## config.mk

```make
export PLATFORM = ihp-sg13g2
export DESIGN_NAME = pixel_writer
export DESIGN_NICKNAME = d
export VERILOG_FILES = /design/src/rtl/pixel_writer_pkg.sv /design/src/rtl/rect_address_generator.sv /design/src/rtl/pixel_writer.sv
export SDC_FILE = /design/constraint.sdc
export NUM_CORES = 1
export LEC_CHECK = 0
export ABC_CLOCK_PERIOD_IN_PS = 3900
export BUFFER_PORTS_ARGS = -buffer_cell sg13g2_buf_2
export CAP_MARGIN = 15
export CORE_MARGIN = 22
export CORE_UTILIZATION = 45
export DETAILED_ROUTE_END_ITERATION = 7
export HOLD_SLACK_MARGIN = 0.08
export RECOVER_POWER = 25
export SLEW_MARGIN = 10
export SYNTH_ARGS = -nofsm -noshare
export SYNTH_HDL_FRONTEND = slang
export SYNTH_HIERARCHICAL = 1
export SYNTH_SLANG_ARGS = --single-unit
```

## constraint.sdc

```tcl
create_clock -name clock_in -period 3.9 [get_ports clock_in]
set_input_delay 1.17 -clock clock_in [delete_from_list [all_inputs] [get_ports clock_in]]
set_output_delay 1.17 -clock clock_in [all_outputs]
set_load 0.05 [all_outputs]
```

## src/rtl/pixel_writer_pkg.sv

```systemverilog
// Shared definitions for the pixel_writer drawing engine: op-codes, default
// screen geometry, datapath widths, FSM state encoding and a helper that
// returns how many operand bytes each op-code carries.
package pixel_writer_pkg;

    localparam int unsigned DEF_SCREEN_WIDTH  = 640;
    localparam int unsigned DEF_SCREEN_HEIGHT = 400;

    localparam int unsigned ADDR_W  = 18;
    localparam int unsigned COORD_W = 10;
    localparam int unsigned COLOR_W = 4;
    localparam int unsigned CNT_W   = 3;

    localparam logic [7:0] OP_SET_CURSOR  = 8'h10;
    localparam logic [7:0] OP_SET_COLOR   = 8'h11;
    localparam logic [7:0] OP_FILL_RECT   = 8'h12;
    localparam logic [7:0] OP_SHOW_BUFFER = 8'h14;

    typedef enum logic [1:0] {
        ST_IDLE,
        ST_COLLECT,
        ST_FILL,
        ST_SWAP
    } state_t;

    // Operand bytes expected after an op-code; 0 for SHOW_BUFFER and unknown codes.
    function automatic logic [CNT_W-1:0] op_operand_count(input logic [7:0] op);
        case (op)
            OP_SET_CURSOR: return CNT_W'(4);
            OP_SET_COLOR:  return CNT_W'(1);
            OP_FILL_RECT:  return CNT_W'(4);
            default:       return CNT_W'(0);
        endcase
    endfunction

endpackage

```

## src/rtl/rect_address_generator.sv

```systemverilog
// Rectangle raster address generator.
// Loads origin and size on i_start, then emits one registered address per
// cycle (row-major) while i_ready is high. Row bases advance by SCREEN_WIDTH
// by addition. o_done_c is high once no pixel is pending and the last write
// has left the output register.
// Ports: i_clk, i_rst (sync, active-high), i_start, i_x/i_y origin,
//        i_w/i_h size, i_ready stall input, o_addr, o_en, o_done_c.
// Build option: PIXEL_WRITER_CLIP_EN clips the rectangle to the screen.
module rect_address_generator
    import pixel_writer_pkg::*;
#(
    parameter int unsigned SCREEN_WIDTH  = DEF_SCREEN_WIDTH,
    parameter int unsigned SCREEN_HEIGHT = DEF_SCREEN_HEIGHT
) (
    input  logic               i_clk,
    input  logic               i_rst,
    input  logic               i_start,
    input  logic [COORD_W-1:0] i_x,
    input  logic [COORD_W-1:0] i_y,
    input  logic [COORD_W-1:0] i_w,
    input  logic [COORD_W-1:0] i_h,
    input  logic               i_ready,
    output logic [ADDR_W-1:0]  o_addr,
    output logic               o_en,
    output logic               o_done_c
);

    logic [COORD_W-1:0] w_eff_w;
    logic [COORD_W-1:0] w_eff_h;
    logic [ADDR_W-1:0]  w_origin;

    logic               r_active;
    logic [COORD_W-1:0] r_col;
    logic [COORD_W-1:0] r_row;
    logic [COORD_W-1:0] r_w;
    logic [COORD_W-1:0] r_h;
    logic [ADDR_W-1:0]  r_row_base;

    // Effective rectangle size after optional clipping.
    always_comb begin
        w_eff_w = i_w;
        w_eff_h = i_h;
`ifdef PIXEL_WRITER_CLIP_EN
        if (32'(i_x) >= SCREEN_WIDTH) begin
            w_eff_w = '0;
        end else if (32'(i_w) > SCREEN_WIDTH - 32'(i_x)) begin
            w_eff_w = COORD_W'(SCREEN_WIDTH - 32'(i_x));
        end
        if (32'(i_y) >= SCREEN_HEIGHT) begin
            w_eff_h = '0;
        end else if (32'(i_h) > SCREEN_HEIGHT - 32'(i_y)) begin
            w_eff_h = COORD_W'(SCREEN_HEIGHT - 32'(i_y));
        end
`endif
    end

`ifndef PIXEL_WRITER_CLIP_EN
    // Height only matters when clipping; keep the parameter referenced.
    logic [ADDR_W-1:0] w_frame_size_unused;
    assign w_frame_size_unused = ADDR_W'(SCREEN_WIDTH * SCREEN_HEIGHT);
`endif

    // First pixel address, wrapped to the address width.
    assign w_origin = ADDR_W'(32'(i_y) * SCREEN_WIDTH + 32'(i_x));

    // Raster counters and registered address/enable.
    always_ff @(posedge i_clk) begin
        if (i_rst) begin
            r_active   <= 1'b0;
            r_col      <= '0;
            r_row      <= '0;
            r_w        <= '0;
            r_h        <= '0;
            r_row_base <= '0;
            o_addr     <= '0;
            o_en       <= 1'b0;
        end else if (i_start) begin
            r_active   <= (w_eff_w != '0) && (w_eff_h != '0);
            r_col      <= '0;
            r_row      <= '0;
            r_w        <= w_eff_w;
            r_h        <= w_eff_h;
            r_row_base <= w_origin;
            o_en       <= 1'b0;
        end else if (r_active && i_ready) begin
            o_addr <= r_row_base + ADDR_W'(r_col);
            o_en   <= 1'b1;
            if (r_col == r_w - COORD_W'(1)) begin
                r_col      <= '0;
                r_row_base <= r_row_base + ADDR_W'(SCREEN_WIDTH);
                if (r_row == r_h - COORD_W'(1)) begin
                    r_active <= 1'b0;
                end else begin
                    r_row <= r_row + COORD_W'(1);
                end
            end else begin
                r_col <= r_col + COORD_W'(1);
            end
        end else begin
            o_en <= 1'b0;
        end
    end

    assign o_done_c = !r_active && !o_en;

endmodule

```

## src/rtl/pixel_writer.sv

```systemverilog
// Command-driven drawing engine for the frame buffer write side.
// Decodes the op-code/operand byte stream, holds cursor and color, rasterises
// FILL_RECT through rect_address_generator and pulses a buffer swap on
// SHOW_BUFFER.
// Ports: clock_in, reset_in (sync, active-high), op_code_in/op_code_valid_in,
//        operand_in/operand_valid_in, busy_out, pixel_write_address_out,
//        pixel_write_data_out, pixel_write_enable_out,
//        pixel_write_buffer_ready_in, switch_write_buffer_out.
// Build option: PIXEL_WRITER_CLIP_EN clips fills to the screen.
module pixel_writer
    import pixel_writer_pkg::*;
#(
    parameter int unsigned SCREEN_WIDTH  = DEF_SCREEN_WIDTH,
    parameter int unsigned SCREEN_HEIGHT = DEF_SCREEN_HEIGHT
) (
    input  logic               clock_in,
    input  logic               reset_in,
    input  logic [7:0]         op_code_in,
    input  logic               op_code_valid_in,
    input  logic [7:0]         operand_in,
    input  logic               operand_valid_in,
    output logic               busy_out,
    output logic [ADDR_W-1:0]  pixel_write_address_out,
    output logic [COLOR_W-1:0] pixel_write_data_out,
    output logic               pixel_write_enable_out,
    input  logic               pixel_write_buffer_ready_in,
    output logic               switch_write_buffer_out
);

    state_t             r_state;
    state_t             w_state_next;
    logic [7:0]         r_op;
    logic [CNT_W-1:0]   r_cnt;
    logic [1:0]         r_acc;
    logic [COORD_W-1:0] r_first;
    logic [COORD_W-1:0] r_cursor_x;
    logic [COORD_W-1:0] r_cursor_y;
    logic [COLOR_W-1:0] r_color;

    logic [COORD_W-1:0] w_value;
    logic               w_load_op;
    logic               w_take_operand;
    logic               w_capture_first;
    logic               w_set_cursor;
    logic               w_set_color;
    logic               w_fill_start;
    logic               w_gen_done_c;

    // 10-bit value formed by the previous (high) byte and the current byte.
    assign w_value = {r_acc, operand_in};

    // Next-state and control decode; an op-code strobe beats a same-cycle operand.
    always_comb begin
        w_state_next    = r_state;
        w_load_op       = 1'b0;
        w_take_operand  = 1'b0;
        w_capture_first = 1'b0;
        w_set_cursor    = 1'b0;
        w_set_color     = 1'b0;
        w_fill_start    = 1'b0;
        case (r_state)
            ST_IDLE, ST_COLLECT: begin
                if (op_code_valid_in) begin
                    w_load_op = 1'b1;
                    if (op_code_in == OP_SHOW_BUFFER) begin
                        w_state_next = ST_SWAP;
                    end else if (op_operand_count(op_code_in) != '0) begin
                        w_state_next = ST_COLLECT;
                    end else begin
                        w_state_next = ST_IDLE;
                    end
                end else if ((r_state == ST_COLLECT) && operand_valid_in) begin
                    w_take_operand  = 1'b1;
                    w_capture_first = (r_cnt == CNT_W'(3));
                    if (r_cnt == CNT_W'(1)) begin
                        w_state_next = ST_IDLE;
                        case (r_op)
                            OP_SET_CURSOR: w_set_cursor = 1'b1;
                            OP_SET_COLOR:  w_set_color  = 1'b1;
                            OP_FILL_RECT: begin
                                w_fill_start = 1'b1;
                                w_state_next = ST_FILL;
                            end
                            default: w_state_next = ST_IDLE;
                        endcase
                    end
                end
            end
            ST_FILL: begin
                if (w_gen_done_c) begin
                    w_state_next = ST_IDLE;
                end
            end
            ST_SWAP: w_state_next = ST_IDLE;
            default: w_state_next = ST_IDLE;
        endcase
    end

    // State, command registers and registered status outputs.
    always_ff @(posedge clock_in) begin
        if (reset_in) begin
            r_state                 <= ST_IDLE;
            r_op                    <= '0;
            r_cnt                   <= '0;
            r_acc                   <= '0;
            r_first                 <= '0;
            r_cursor_x              <= '0;
            r_cursor_y              <= '0;
            r_color                 <= '0;
            busy_out                <= 1'b0;
            switch_write_buffer_out <= 1'b0;
            pixel_write_data_out    <= '0;
        end else begin
            r_state                 <= w_state_next;
            busy_out                <= (w_state_next == ST_FILL) || (w_state_next == ST_SWAP);
            switch_write_buffer_out <= (w_state_next == ST_SWAP);
            pixel_write_data_out    <= r_color;
            if (w_load_op) begin
                r_op  <= op_code_in;
                r_cnt <= op_operand_count(op_code_in);
            end else if (w_take_operand) begin
                r_acc <= operand_in[1:0];
                r_cnt <= r_cnt - CNT_W'(1);
            end
            if (w_capture_first) begin
                r_first <= w_value;
            end
            if (w_set_cursor) begin
                r_cursor_x <= r_first;
                r_cursor_y <= w_value;
            end
            if (w_set_color) begin
                r_color <= operand_in[COLOR_W-1:0];
            end
        end
    end

    rect_address_generator #(
        .SCREEN_WIDTH  (SCREEN_WIDTH),
        .SCREEN_HEIGHT (SCREEN_HEIGHT)
    ) u_rect_address_generator (
        .i_clk    (clock_in),
        .i_rst    (reset_in),
        .i_start  (w_fill_start),
        .i_x      (r_cursor_x),
        .i_y      (r_cursor_y),
        .i_w      (r_first),
        .i_h      (w_value),
        .i_ready  (pixel_write_buffer_ready_in),
        .o_addr   (pixel_write_address_out),
        .o_en     (pixel_write_enable_out),
        .o_done_c (w_gen_done_c)
    );

endmodule

```

==> reports/results.txt, run 1 <==
Clock Skew = 0.00514 ns
Congestion Overflow GR = 0
Die outline area = 51200 um^2
Syn Inst Count = 1035
Synth cell types = 33
Max-fanout violation count = 1
Max IR drop VDD = 4290 uV
Via-to-Cell Ratio = 5.88
Die Wd = 226 um
Slowest stage delay, CP = 0.22 ns
Fin Setup TNS = 0 ns
Post-cts sizing count = 0
Leading post-synthesis cells by cell area = dfrbpq_1 (43%), a21oi_1 (7.2%), nand2_1 (6.9%)
R2R depth = 9
Worst-Skew Late Latency = 0.37 ns
Remaining DRCs = 0
Row count = 48
Count of TritonRoute iterations in the first routing pass = 4
Worst-path cell chain = buf_1 > nor2_1 > and4_1 > and2_1 > buf_1 > nor2_1 > buf_1 > buf_1 > buf_1 > o21ai_1 > a21oi_1
Largest net degree at the start of global routing = 17
Syn Area/Cell = 14.5 um^2
Yosys reg bits = 132
Post-CTS Setup Bufs = 0
Slew Limit Fails = 0
First-pass GRT wire length = 44.7 mm
CP endpoint kind = flip-flop
Antenna cells = 0
TAP cells = 0
Final Hold Viols = 0
Hold_buf cts = 0
Fin util = 53.4%
YS warnings = 4
# IOs = 46
Commonest cells in the netlist = nand2_1 (142), dfrbpq_1 (132), a21oi_1 (119), o21ai_1 (87), nand3_1 (69)
Sink Count = 132
Total Wirelength = 27.5 mm
CORE AREA = 33000 um^2
Status = finished, violations left
Share of layout cells above drive strength 1 = 6.64%
GPL Wtd Cong = 0.532
Sequential-to-total area share from yosys stat = 43.2%
Max Root-Sink Buffers = 3
Starting DRC count in detailed routing = 281
Port buffer count = 45
Required time of the critical path = 4.14 ns
Most frequent cell after synthesis = nand2_1
Maxcap violations = 0
Dpl cell area = 16100 um^2
Routed vias = 7355
CP most frequent cell = buf_1
WP depth = 11
Slew headroom = 80.9%
CP delay by family, top = simple AND/OR/NAND/NOR gates
# setup viols final = 0
Leakage = 1030 nW
Violated checks = max-fanout violations
Initial Util = 45.3%
Dpl cells = 1197
Worst-path clk slew = 0.02 ns
Layout area overhead = 17.8%
Share of the synthesized area in the top cell type = 43.2%
HPWL after DPL = 21.2 mm
Die Height = 226 um
Vias in the first global route = 7410
Worst-path cell with the longest stage delay = and2_1
CTS tree = done
Worst slew pin tran = 0.478 ns
WS Path Type = input port to flip-flop
Fin crit share = 68.1%
Crit path max fanout = 8
RSZ-0062 raised after global routing = false
Remaining antenna violation count = 0
Fmax achieved = 0.377 GHz
Layout net count = 1269
Hold path depth = 1
Initial antenna violation count = 0
Most area-hungry cell type in the Yosys netlist = dfrbpq_1
Worst path bufs/invs = 5
Overall Global Routing Usage = 7.32%
Post-route cell area = 17600 um^2
Mapped Area = 15000 um^2
Non-Filler Instances = 1250
Minimum clock period after layout = 2.66 ns
Reg-to-reg slack, setup = 1.68 ns
Top FF cell, synth = dfrbpq_1
TritonCTS Buffers = 49
H-tree level count = 5
Hold WC Path Type = flip-flop to flip-flop
Startpoint types = input port
Arrival time worst endpoint = 2.90 ns
CTS root buf = buf_8
PwrDens = 205 nW/um^2
Routed len/inst = 22.0 um
[worst reg2reg max path: cells and delay by family, from the launching register on]
kind / cells / stage delay (ns)
AND/OR/NAND/NOR: 6 / 1.35
AO/OA/AOI/OAI: 2 / 0.25
flip-flops: 1 / 0.22
buffers and inverters: 1 / 0.26
[placed cells by master, fill, tap and decap left out]
master / netlist / routed
nand2_1: 142 / 142
dfrbpq_1: 132 / 132
tiehi: 2 / 132
a21oi_1: 119 / 119
o21ai_1: 87 / 87
buf_1: 64 / 83
nand3_1: 69 / 69
nor2_1: 64 / 64
xnor2_1: 56 / 56
inv_1: 37 / 41
buf_8: 2 / 33
buf_2: 12 / 30
and2_1: 27 / 27
nor3_1: 24 / 24
nor2b_1: 21 / 21
xor2_1: 21 / 21
nor4_1: 19 / 20
nand4_1: 19 / 19
nand2b_1: 17 / 17
buf_16: 0 / 16
a22oi_1: 14 / 14
or2_1: 13 / 13
a221oi_1: 13 / 13
a21o_1: 11 / 11
or3_1: 11 / 11
and3_1: 8 / 8
mux2_1: 7 / 7
and4_1: 6 / 6
or4_1: 6 / 6
nand3b_1: 4 / 4
nor4_2: 3 / 2
nor2b_2: 1 / 1
nand2b_2: 1 / 1
[stage by stage]
| step | power (mW) | hold WS [ns] | worst slack (ns) |
|---|---|---|---|
| 3_5_place_dp | 1.92 | 0.270 | 0.894 |
| 6_report | 3.61 | 0.276 | 1.24 |
| 4_1_cts | 3.63 | 0.276 | 1.29 |
| 3_3_place_gp | 1.92 | 0.274 | 0.957 |
| 2_1_floorplan | 1.89 | 0.258 | 1.46 |
| 5_1_grt | 3.71 | 0.281 | 1.07 |
[state kept, by name (all words and copies together), names as in the netlist, 8 cells and up]
signal                               flops
r_cursor_x                              10
r_cursor_y                              10
r_first                                 10
r_op                                     8
u_rect_address_generator/o_addr         18
u_rect_address_generator/r_col          10
u_rect_address_generator/r_h            10
u_rect_address_generator/r_row          10
u_rect_address_generator/r_row_base     18
u_rect_address_generator/r_w            10
[final timing paths]
check,start,endpoint
setup / recovery,op_code_valid_in,u_rect_address_generator/o_addr[13]$_SDFFE_PP0P_
hold / removal,r_color[2]$_SDFFE_PP0P_,pixel_write_data_out[2]$_SDFF_PP0_
setup reg to reg,u_rect_address_generator/r_w[0]$_SDFFE_PP0P_,u_rect_address_generator/r_row_base[12]$_SDFFE_PP0P_
hold reg to reg,r_color[2]$_SDFFE_PP0P_,pixel_write_data_out[2]$_SDFF_PP0_
[metal layers]
layer,vias up,wire [um],global-route usage [%]
Metal3,89,12600,12.0
Metal4,4,366,0
Metal5,-,18,0
Metal1,3956,-,-
Metal2,3306,14600,17.8
[cell families after synthesis]
family	share of synthesized area (%)
and+or+nand+nor	26.9
AOI/OAI and AO/OA	15.7
DFF	43.2
buffers and inverters	5.79
xor gates and xnor gates	7.47
muxes	0.849
other	0.0970
[area by class of cell]
cell class              instances  area [um^2]
flip-flops and latches        132         6470
clock buffers                  49         1500
fillers                      1908        15400
inverters                      37          201
clock inverters                 4         21.8
tie cells                     132          958
repair buffers                113          875
multi-input cells             783         7600
[power breakdown]
group / internal, mW / total (mW) / switching [mW]
clock: 1.22 / 1.71 / 0.493
sequential: 1.84 / 1.84 / 0.00210
combinational: 0.0143 / 0.0603 / 0.0459
total: 3.07 / 3.61 / 0.541
Note: power is estimated with default switching activity, not from simulation.
==> inputs of run 2 (changes only) <==
--- a/config.mk
+++ b/config.mk
@@ -5,13 +5,15 @@
 export SDC_FILE = /design/constraint.sdc
 export NUM_CORES = 1
 export LEC_CHECK = 0
-export ABC_CLOCK_PERIOD_IN_PS = 3900
+export ABC_AREA = 1
+export ABC_CLOCK_PERIOD_IN_PS = 2200
 export BUFFER_PORTS_ARGS = -buffer_cell sg13g2_buf_2
 export CAP_MARGIN = 15
 export CORE_MARGIN = 22
 export CORE_UTILIZATION = 45
 export DETAILED_ROUTE_END_ITERATION = 7
 export HOLD_SLACK_MARGIN = 0.08
+export PLACE_DENSITY = 0.66
 export RECOVER_POWER = 25
 export SLEW_MARGIN = 10
 export SYNTH_ARGS = -nofsm -noshare
==> constraint.sdc (replaced) <==
create_clock -name clock_in -period 2.2 [get_ports clock_in]
set_input_delay 0.66 -clock clock_in [delete_from_list [all_inputs] [get_ports clock_in]]
set_output_delay 0.66 -clock clock_in [all_outputs]
set_load 0.05 [all_outputs]
==> run 2 against run 1 <==
Compared with the run above: the flow still finishes with violations (max-fanout violations); cell area shrank 5.1%; clock skew grew 0.0064 ns; synthesized cell count shrank 3.8%; non-clock buffer count shrank 14; die area shrank 6.0%; sequential share of layout area grew 2.0 points; area after synthesis shrank 7.4%; global-route usage shrank 0.35 points; worst setup slack lost 0.99 ns; first-iteration DRC count grew 5.0%; final cell count shrank 0.64%; largest power group unchanged.
==> reports/results.txt, run 2 <==
Status = finished, violations left (unchanged)
Violated checks = max-fanout violations (unchanged)
Regs by FF count = u_rect_address_generator/o_addr (18), u_rect_address_generator/r_row_base (18) (unchanged)
WS Path Type = flip-flop to flip-flop (was input port to flip-flop)
Required time of the critical path = 2.44 ns (was 4.14 ns)
Minimum clock period after layout = 1.94 ns
# setup viols final = 0 (unchanged)
Sink Count = 132 (unchanged)
# IOs = 46 (unchanged)
Net Sw Power = 0.994 mW (was 0.541 mW)
Hold WC Path Type = flip-flop to flip-flop (unchanged)
Most area-hungry cell type in the Yosys netlist = dfrbpq_1 (unchanged)
Routed vias = 6496 (was 7355)
Via-to-Cell Ratio = 5.23 (was 5.88)
Slew headroom = 86.1% (was 80.9%)
Post-cts sizing count = 0 (unchanged)
TritonCTS Buffers = 49 (unchanged)
Initial Util = 45.5% (was 45.3%)
Clock Skew = 0.0115 ns (was 0.00514 ns)
Final Hold Viols = 0 (unchanged)
TAP cells = 0 (unchanged)
Sw frac = 15.4% (was 15.0%)
Die outline area = 48100 um^2 (was 51200 um^2)
Share of the synthesized area in the top cell type = 46.7% (was 43.2%)
Syn Inst Count = 996 (was 1035)
Overall Global Routing Usage = 6.97% (was 7.32%)
Max IR drop VDD = 15300 uV (was 4290 uV)
Maxcap violations = 0 (unchanged)
H-tree level count = 5 (unchanged)
Arrival time worst endpoint = 2.18 ns (was 2.90 ns)
Comb pwr share = 1.9% (was 1.7%)
Die Wd = 219 um (was 226 um)
Startpoint types = flip-flop (was input port)
Fin crit share = 88.4%
Share of layout cells above drive strength 1 = 9.74% (was 6.64%)
Hold_buf cts = 0 (unchanged)
CORE AREA = 30500 um^2 (was 33000 um^2)
CTS root buf = buf_8 (unchanged)
Final WS setup = 0.255 ns (was 1.24 ns)
Commonest cells in the netlist = nand2_1 (166), inv_1 (141), dfrbpq_1 (132), nor2_1 (118), a21oi_1 (107) (was nand2_1 (142), dfrbpq_1 (132), a21oi_1 (119), o21ai_1 (87), nand3_1 (69))
Remaining DRCs = 0 (unchanged)
Remaining antenna violation count = 0 (unchanged)
Internal power = 5.46 mW (was 3.07 mW)
RSZ-0062 raised after global routing = false (unchanged)
Port buffer count = 45 (unchanged)
Worst-Skew Late Latency = 0.37 ns (about the same)
Largest net degree at the start of global routing = 17 (unchanged)
Hold path depth = 1 (unchanged)
Fin Setup TNS = 0 ns (unchanged)
Leakage = 930 nW (was 1030 nW)
Congestion Overflow GR = 0 (unchanged)
Crit path max fanout = 5 (was 8)
Mapped Area = 13800 um^2 (was 15000 um^2)
PwrDens = 386 nW/um^2 (was 205 nW/um^2)
Layout area overhead = 20.8% (was 17.8%)
Vias in the first global route = 6691 (was 7410)
Top FF cell, synth = dfrbpq_1 (unchanged)
Yosys reg bits = 132 (unchanged)
CTS tree = done (unchanged)
Most common cell after layout, fill and taps aside = nand2_1 (unchanged)
HPWL after DPL = 18.9 mm (was 21.2 mm)
CP endpoint kind = flip-flop (unchanged)
Count of TritonRoute iterations in the first routing pass = 4 (unchanged)
Max-fanout violation count = 1 (unchanged)
Post-CTS Setup Bufs = 0 (unchanged)
Post-route cell area = 16700 um^2 (was 17600 um^2)
Layout net count = 1261 (was 1269)
YS warnings = 4 (unchanged)
Routed len/inst = 19.7 um (was 22.0 um)
Row count = 46 (was 48)
GPL Wtd Cong = 0.511 (was 0.532)
Reg-to-reg slack, setup = 0.26 ns (was 1.68 ns)
Syn Area/Cell = 13.9 um^2 (was 14.5 um^2)
Fmax achieved = 0.514 GHz
Die Height = 219 um (was 226 um)
Starting DRC count in detailed routing = 295 (was 281)
Initial antenna violation count = 0 (unchanged)
DP Worst Slack = 0.149 ns (was 0.894 ns)
First-pass GRT wire length = 39.7 mm (was 44.7 mm)
Most frequent cell after synthesis = nand2_1 (unchanged)
Synth cell types = 30 (was 33)
Dpl cell area = 15200 um^2 (was 16100 um^2)
Reg power frac = 50.7% (was 51.0%)
Leading post-synthesis cells by cell area = dfrbpq_1 (47%), nand2_1 (8.7%), a21oi_1 (7.0%) (was dfrbpq_1 (43%), a21oi_1 (7.2%), nand2_1 (6.9%))
Max Root-Sink Buffers = 3 (unchanged)
Worst slew pin tran = 0.348 ns (was 0.478 ns)
Sequential-to-total area share from yosys stat = 46.7% (was 43.2%)
R2R depth = 18 (was 9)
Clk pwr share = 47.4% (was 47.3%)
Antenna cells = 0 (unchanged)
Slew Limit Fails = 0 (unchanged)
Worst-path clk slew = 0.02 ns (about the same)
Most frequent cells in the layout = nand2_1 (168), inv_1 (145), dfrbpq_1 (132), tiehi (132), nor2_1 (122) (was nand2_1 (142), dfrbpq_1 (132), tiehi (132))
Total Wirelength = 24.4 mm (was 27.5 mm)
## run 2: changes by cell type after synthesis, sizes merged, moves of 13 or more
cell,change
and2,-23
buf,-45
inv,+107
nand2,+44
nand3,-47
nand4,-14
nor2,+66
nor4,-13
or2,-13
## run 2: worst paths after layout
check	endpoint	from
setup / recovery	u_rect_address_generator/o_addr[14]$_SDFFE_PP0P_	u_rect_address_generator/r_col[0]$_SDFFE_PP0P_
hold / removal	pixel_write_data_out[0]$_SDFF_PP0_	r_color[0]$_SDFFE_PP0P_
setup reg to reg	u_rect_address_generator/o_addr[14]$_SDFFE_PP0P_	u_rect_address_generator/r_col[0]$_SDFFE_PP0P_
hold reg to reg	pixel_write_data_out[0]$_SDFF_PP0_	r_color[0]$_SDFFE_PP0P_
## run 2: cells by family (layout without fill, tap and decap cells)
group	after synthesis	in the layout	share of synthesized area, %
xor+xnor	67	67	7.02
buf+inv	180	296	8.29
compound gates	200	200	13.4
flops	132	132	46.7
other cells	2	132	0.105
simple gates	415	415	24.5
## run 2: layer usage
metal	wire length [um]	GRT usage, %
Metal2	13100	17.5
Metal5	0	0
Metal3	10700	11.1
Metal4	538	0
## run 2: layout make-up
cell class / count / area (um^2)
clock buffer: 49 / 1500
tie: 132 / 958
clock inverter: 4 / 21.8
timing repair buffer: 99 / 795
inverter: 144 / 789
sequential: 132 / 6470
fill: 1772 / 13700
multi-input combinational: 682 / 6190
## run 2: critical path, cell delays in order, from the launching register on
cell,delay [ns]
dfrbpq_1,0.25
nand2_1,0.09
inv_1,0.06
a21oi_1,0.09
nand2_1,0.06
nand3_1,0.08
nand2_1,0.06
nand3_1,0.10
nand2_1,0.07
nand3_1,0.11
nand2_1,0.05
nand2_1,0.09
nand2_1,0.07
nand3_1,0.19
nor2_1,0.17
nand2_1,0.07
nand2_1,0.04
nand2_1,0.06
a21oi_1,0.09
## run 2: metrics by stage
| stage | power, mW | hold WS [ns] | cells | util (%) |
|---|---|---|---|---|
| floorplan | 3.37 | 0.254 | 1126 | - |
| global placement | 3.42 | 0.272 | 1189 | 50.1 |
| detailed placement | 3.42 | 0.276 | 1189 | 50.1 |
| CTS | 6.49 | 0.283 | 1242 | 55.1 |
| global route | 6.62 | 0.293 | 1242 | 54.9 |
| finish | 6.45 | 0.279 | 1242 | 54.9 |
## run 2: power by group through the flow
stage / sequential [mW] / combinational [mW] / clock [mW]
2_1_floorplan: 3.30 / 0.0786 / 0
3_3_place_gp: 3.30 / 0.121 / 0
6_report: 3.27 / 0.122 / 3.06
5_1_grt: 3.27 / 0.142 / 3.21
4_1_cts: 3.27 / 0.122 / 3.10
3_5_place_dp: 3.30 / 0.121 / 0
==> inputs of run 3 (changes only) <==
--- a/config.mk
+++ b/config.mk
@@ -9,11 +9,13 @@
 export ABC_CLOCK_PERIOD_IN_PS = 2200
 export BUFFER_PORTS_ARGS = -buffer_cell sg13g2_buf_2
 export CAP_MARGIN = 15
+export CELL_PAD_IN_SITES_DETAIL_PLACEMENT = 0
+export CELL_PAD_IN_SITES_GLOBAL_PLACEMENT = 1
 export CORE_MARGIN = 22
-export CORE_UTILIZATION = 45
+export CORE_UTILIZATION = 43
 export DETAILED_ROUTE_END_ITERATION = 7
 export HOLD_SLACK_MARGIN = 0.08
-export PLACE_DENSITY = 0.66
+export PLACE_DENSITY_LB_ADDON = 0.1
 export RECOVER_POWER = 25
 export SLEW_MARGIN = 10
 export SYNTH_ARGS = -nofsm -noshare
==> run 3 against run 2 <==
Compared with the run above: the flow still finishes with violations (max-fanout violations); cell area rose by 0.38%; critical path depth fell by 3; final cell count rose by 0.64%; largest power group unchanged; worst hold slack got worse by 0.0054 ns; routed wire length rose by 3.2%; global-route usage barely moved; flip-flop and latch count did not move; first-iteration DRC count fell by 40%; die area rose by 3.7%; core utilization fell by 2.1 points; clock power barely moved.
==> reports/results.txt, run 3 (synthesis results as in run 2) <==
Status = finished, violations left (unchanged)
Violated checks = max-fanout violations (unchanged)
Minimum clock period after layout = 1.98 ns (was 1.94 ns)
Worst-Skew Late Latency = 0.37 ns (about the same)
Comb pwr share = 1.9% (about the same)
WS Path Type = flip-flop to flip-flop (unchanged)
Vias in the first global route = 6824 (was 6691)
Sink Count = 132 (unchanged)
Congestion Overflow GR = 0 (unchanged)
Initial Util = 43.5% (was 45.5%)
Hold WC Path Type = flip-flop to flip-flop (unchanged)
Capturing point of the worst reg2reg path = u_rect_address_generator/r_row_base[14]$_SDFFE_PP0P_ (was u_rect_address_generator/o_addr[14]$_SDFFE_PP0P_)
Total Wirelength = 25.2 mm (was 24.4 mm)
Max-fanout violation count = 1 (unchanged)
Slew Limit Fails = 0 (unchanged)
Die Wd = 223 um (was 219 um)
End point of the worst hold path = pixel_write_data_out[0]$_SDFF_PP0_ (unchanged)
Critical R2R Launch = u_rect_address_generator/r_w[1]$_SDFFE_PP0P_ (was u_rect_address_generator/r_col[0]$_SDFFE_PP0P_)
Maxcap violations = 0 (unchanged)
Hold_sp = r_color[0]$_SDFFE_PP0P_ (unchanged)
Leakage = 997 nW (was 930 nW)
CP endpoint kind = flip-flop (unchanged)
Fillers = 1942 (was 1772)
Largest net degree at the start of global routing = 17 (unchanged)
Net Sw Power = 0.982 mW (was 0.994 mW)
Slew headroom = 85.4% (was 86.1%)
GPL Wtd Cong = 0.500 (was 0.511)
Clock Skew = 0.00561 ns (was 0.0115 ns)
Max Root-Sink Buffers = 3 (unchanged)
HPWL after DPL = 19.7 mm (was 18.9 mm)
Reg-to-reg slack, setup = 0.22 ns (was 0.26 ns)
RSZ-0062 raised after global routing = false (unchanged)
Routed length on Metal4 = 216 um (was 538 um)
Most common cell after layout, fill and taps aside = nand2_1 (unchanged)
# IOs = 46 (unchanged)
Max IR drop VDD = 9940 uV (was 15300 uV)
H-tree level count = 5 (unchanged)
Count of TritonRoute iterations in the first routing pass = 4 (unchanged)
Startpoint types = flip-flop (unchanged)
Fin crit share = 89.8% (was 88.4%)
Most frequent cells in the layout = nand2_1 (168), inv_1 (145), dfrbpq_1 (132), tiehi (132), nor2_1 (121) (was nand2_1 (168), inv_1 (145), dfrbpq_1 (132), tiehi (132), nor2_1 (122))
R2R depth = 15 (was 18)
First-pass GRT wire length = 41.6 mm (was 39.7 mm)
Antenna cells = 0 (unchanged)
# setup viols final = 0 (unchanged)
Regs by FF count = u_rect_address_generator/o_addr (18), u_rect_address_generator/r_row_base (18) (unchanged)
Clk pwr share = 47.2% (was 47.4%)
Row count = 47 (was 46)
Routed vias = 6410 (was 6496)
Hold_buf cts = 0 (unchanged)
Routed len/inst = 20.2 um (was 19.7 um)
PwrDens = 384 nW/um^2 (was 386 nW/um^2)
TAP cells = 0 (unchanged)
Fmax achieved = 0.506 GHz (was 0.514 GHz)
Overall Global Routing Usage = 7.02% (was 6.97%)
Starting DRC count in detailed routing = 177 (was 295)
Final Hold Viols = 0 (unchanged)
CTS tree = done (unchanged)
Required time of the critical path = 2.42 ns (was 2.44 ns)
Metal2 wire length = 13.3 mm (was 13.1 mm)
Remaining DRCs = 0 (unchanged)
Via-to-Cell Ratio = 5.13 (was 5.23)
Initial antenna violation count = 0 (unchanged)
Sw frac = 15.2% (was 15.4%)
Fin Setup TNS = 0 ns (unchanged)
Die outline area = 49900 um^2 (was 48100 um^2)
Layout area overhead = 21.2% (was 20.8%)
Layout net count = 1269 (was 1261)
Arrival time worst endpoint = 2.20 ns (was 2.18 ns)
Remaining antenna violation count = 0 (unchanged)
Crit path max fanout = 8 (was 5)
CTS root buf = buf_8 (unchanged)
Worst-path clk slew = 0.02 ns (about the same)
Reg power frac = 50.8% (was 50.7%)
Share of layout cells above drive strength 1 = 9.84% (was 9.74%)
Final hold slack = 0.273 ns (was 0.279 ns)
Worst slew pin tran = 0.367 ns (was 0.348 ns)
Internal power = 5.46 mW (about the same)
Port buffer count = 45 (unchanged)
Die Height = 223 um (was 219 um)
TritonCTS Buffers = 49 (unchanged)
Hold path depth = 1 (unchanged)
DR WL Metal3 = 11.7 mm (was 10.7 mm)
CORE AREA = 31800 um^2 (was 30500 um^2)
run 3: metal layers:
layer | part of all wire [%] | global-route usage [%] | up-vias
Metal1 | - | - | 3641
Metal2 | 53 | 16.8 | 2738
Metal3 | 46 | 11.8 | 31
Metal4 | 0.86 | 0 | 0
Metal5 | 0 | 0 | -
run 3: worst max path at each step:
stage,start,to,slack (ns),cells past startpoint
3_5_place_dp,operand_valid_in,u_rect_address_generator/r_row_base[14]$_SDFFE_PP0P_,0.1,12
5_1_grt,u_rect_address_generator/r_w[1]$_SDFFE_PP0P_,u_rect_address_generator/r_row_base[14]$_SDFFE_PP0P_,0.02,15
4_1_cts,u_rect_address_generator/r_w[1]$_SDFFE_PP0P_,u_rect_address_generator/r_row_base[14]$_SDFFE_PP0P_,0.22,15
2_1_floorplan,pixel_write_buffer_ready_in,u_rect_address_generator/r_col[9]$_SDFFE_PP0P_,0.36,12
6_report,u_rect_address_generator/r_w[1]$_SDFFE_PP0P_,u_rect_address_generator/r_row_base[14]$_SDFFE_PP0P_,0.22,15
3_3_place_gp,operand_valid_in,u_rect_address_generator/r_row_base[14]$_SDFFE_PP0P_,0.16,12
run 3: repair_timing:
action,in CTS,in global routing
resized for setup,0,1
endpoints found under the setup margin,0,5
setup buffers,0,3
run 3: area by class of cell:
class | count | area [um^2] | area share (%)
sequential | 132 | 6470 | 38.5
multi-input combinational | 682 | 6200 | 36.9
clock buffer | 49 | 1500 | 8.96
tie | 132 | 958 | 5.71
timing repair buffer | 107 | 847 | 5.05
inverter | 144 | 789 | 4.70
clock inverter | 4 | 21.8 | 0.130
run 3: worst max-delay path: stages (launching register included):
cell and delay, ns:
dfrbpq_1 0.20, nor2_2 0.09, nand3_1 0.16, nor2_2 0.10, nand2_2 0.07, nor2_2 0.07
inv_2 0.03, nor2_2 0.06, nand2_1 0.09, nand4_1 0.06, nand3b_1 0.07, nor2_1 0.08
nor2_1 0.32, buf_1 0.24, a21oi_1 0.06, a221oi_1 0.12
run 3: stage by stage:
stage,setup slack (ns),util (%),std cells,area [um^2],power (mW)
6_report,0.225,52.8,1250,16800,6.44
5_1_grt,0.0211,52.8,1250,16800,6.63
4_1_cts,0.218,52.8,1247,16800,6.48
3_5_place_dp,0.0963,48.0,1194,15300,3.42
3_3_place_gp,0.162,48.0,1194,15300,3.42
2_1_floorplan,0.359,-,1126,14800,3.37
run 3: power groups by stage:
stage / Sequential [mW] / Clock [mW] / Combinational, mW
2_1_floorplan: 3.30 / 0 / 0.0786
3_3_place_gp: 3.30 / 0 / 0.125
3_5_place_dp: 3.30 / 0 / 0.126
4_1_cts: 3.27 / 3.08 / 0.126
5_1_grt: 3.27 / 3.21 / 0.147
6_report: 3.27 / 3.04 / 0.126
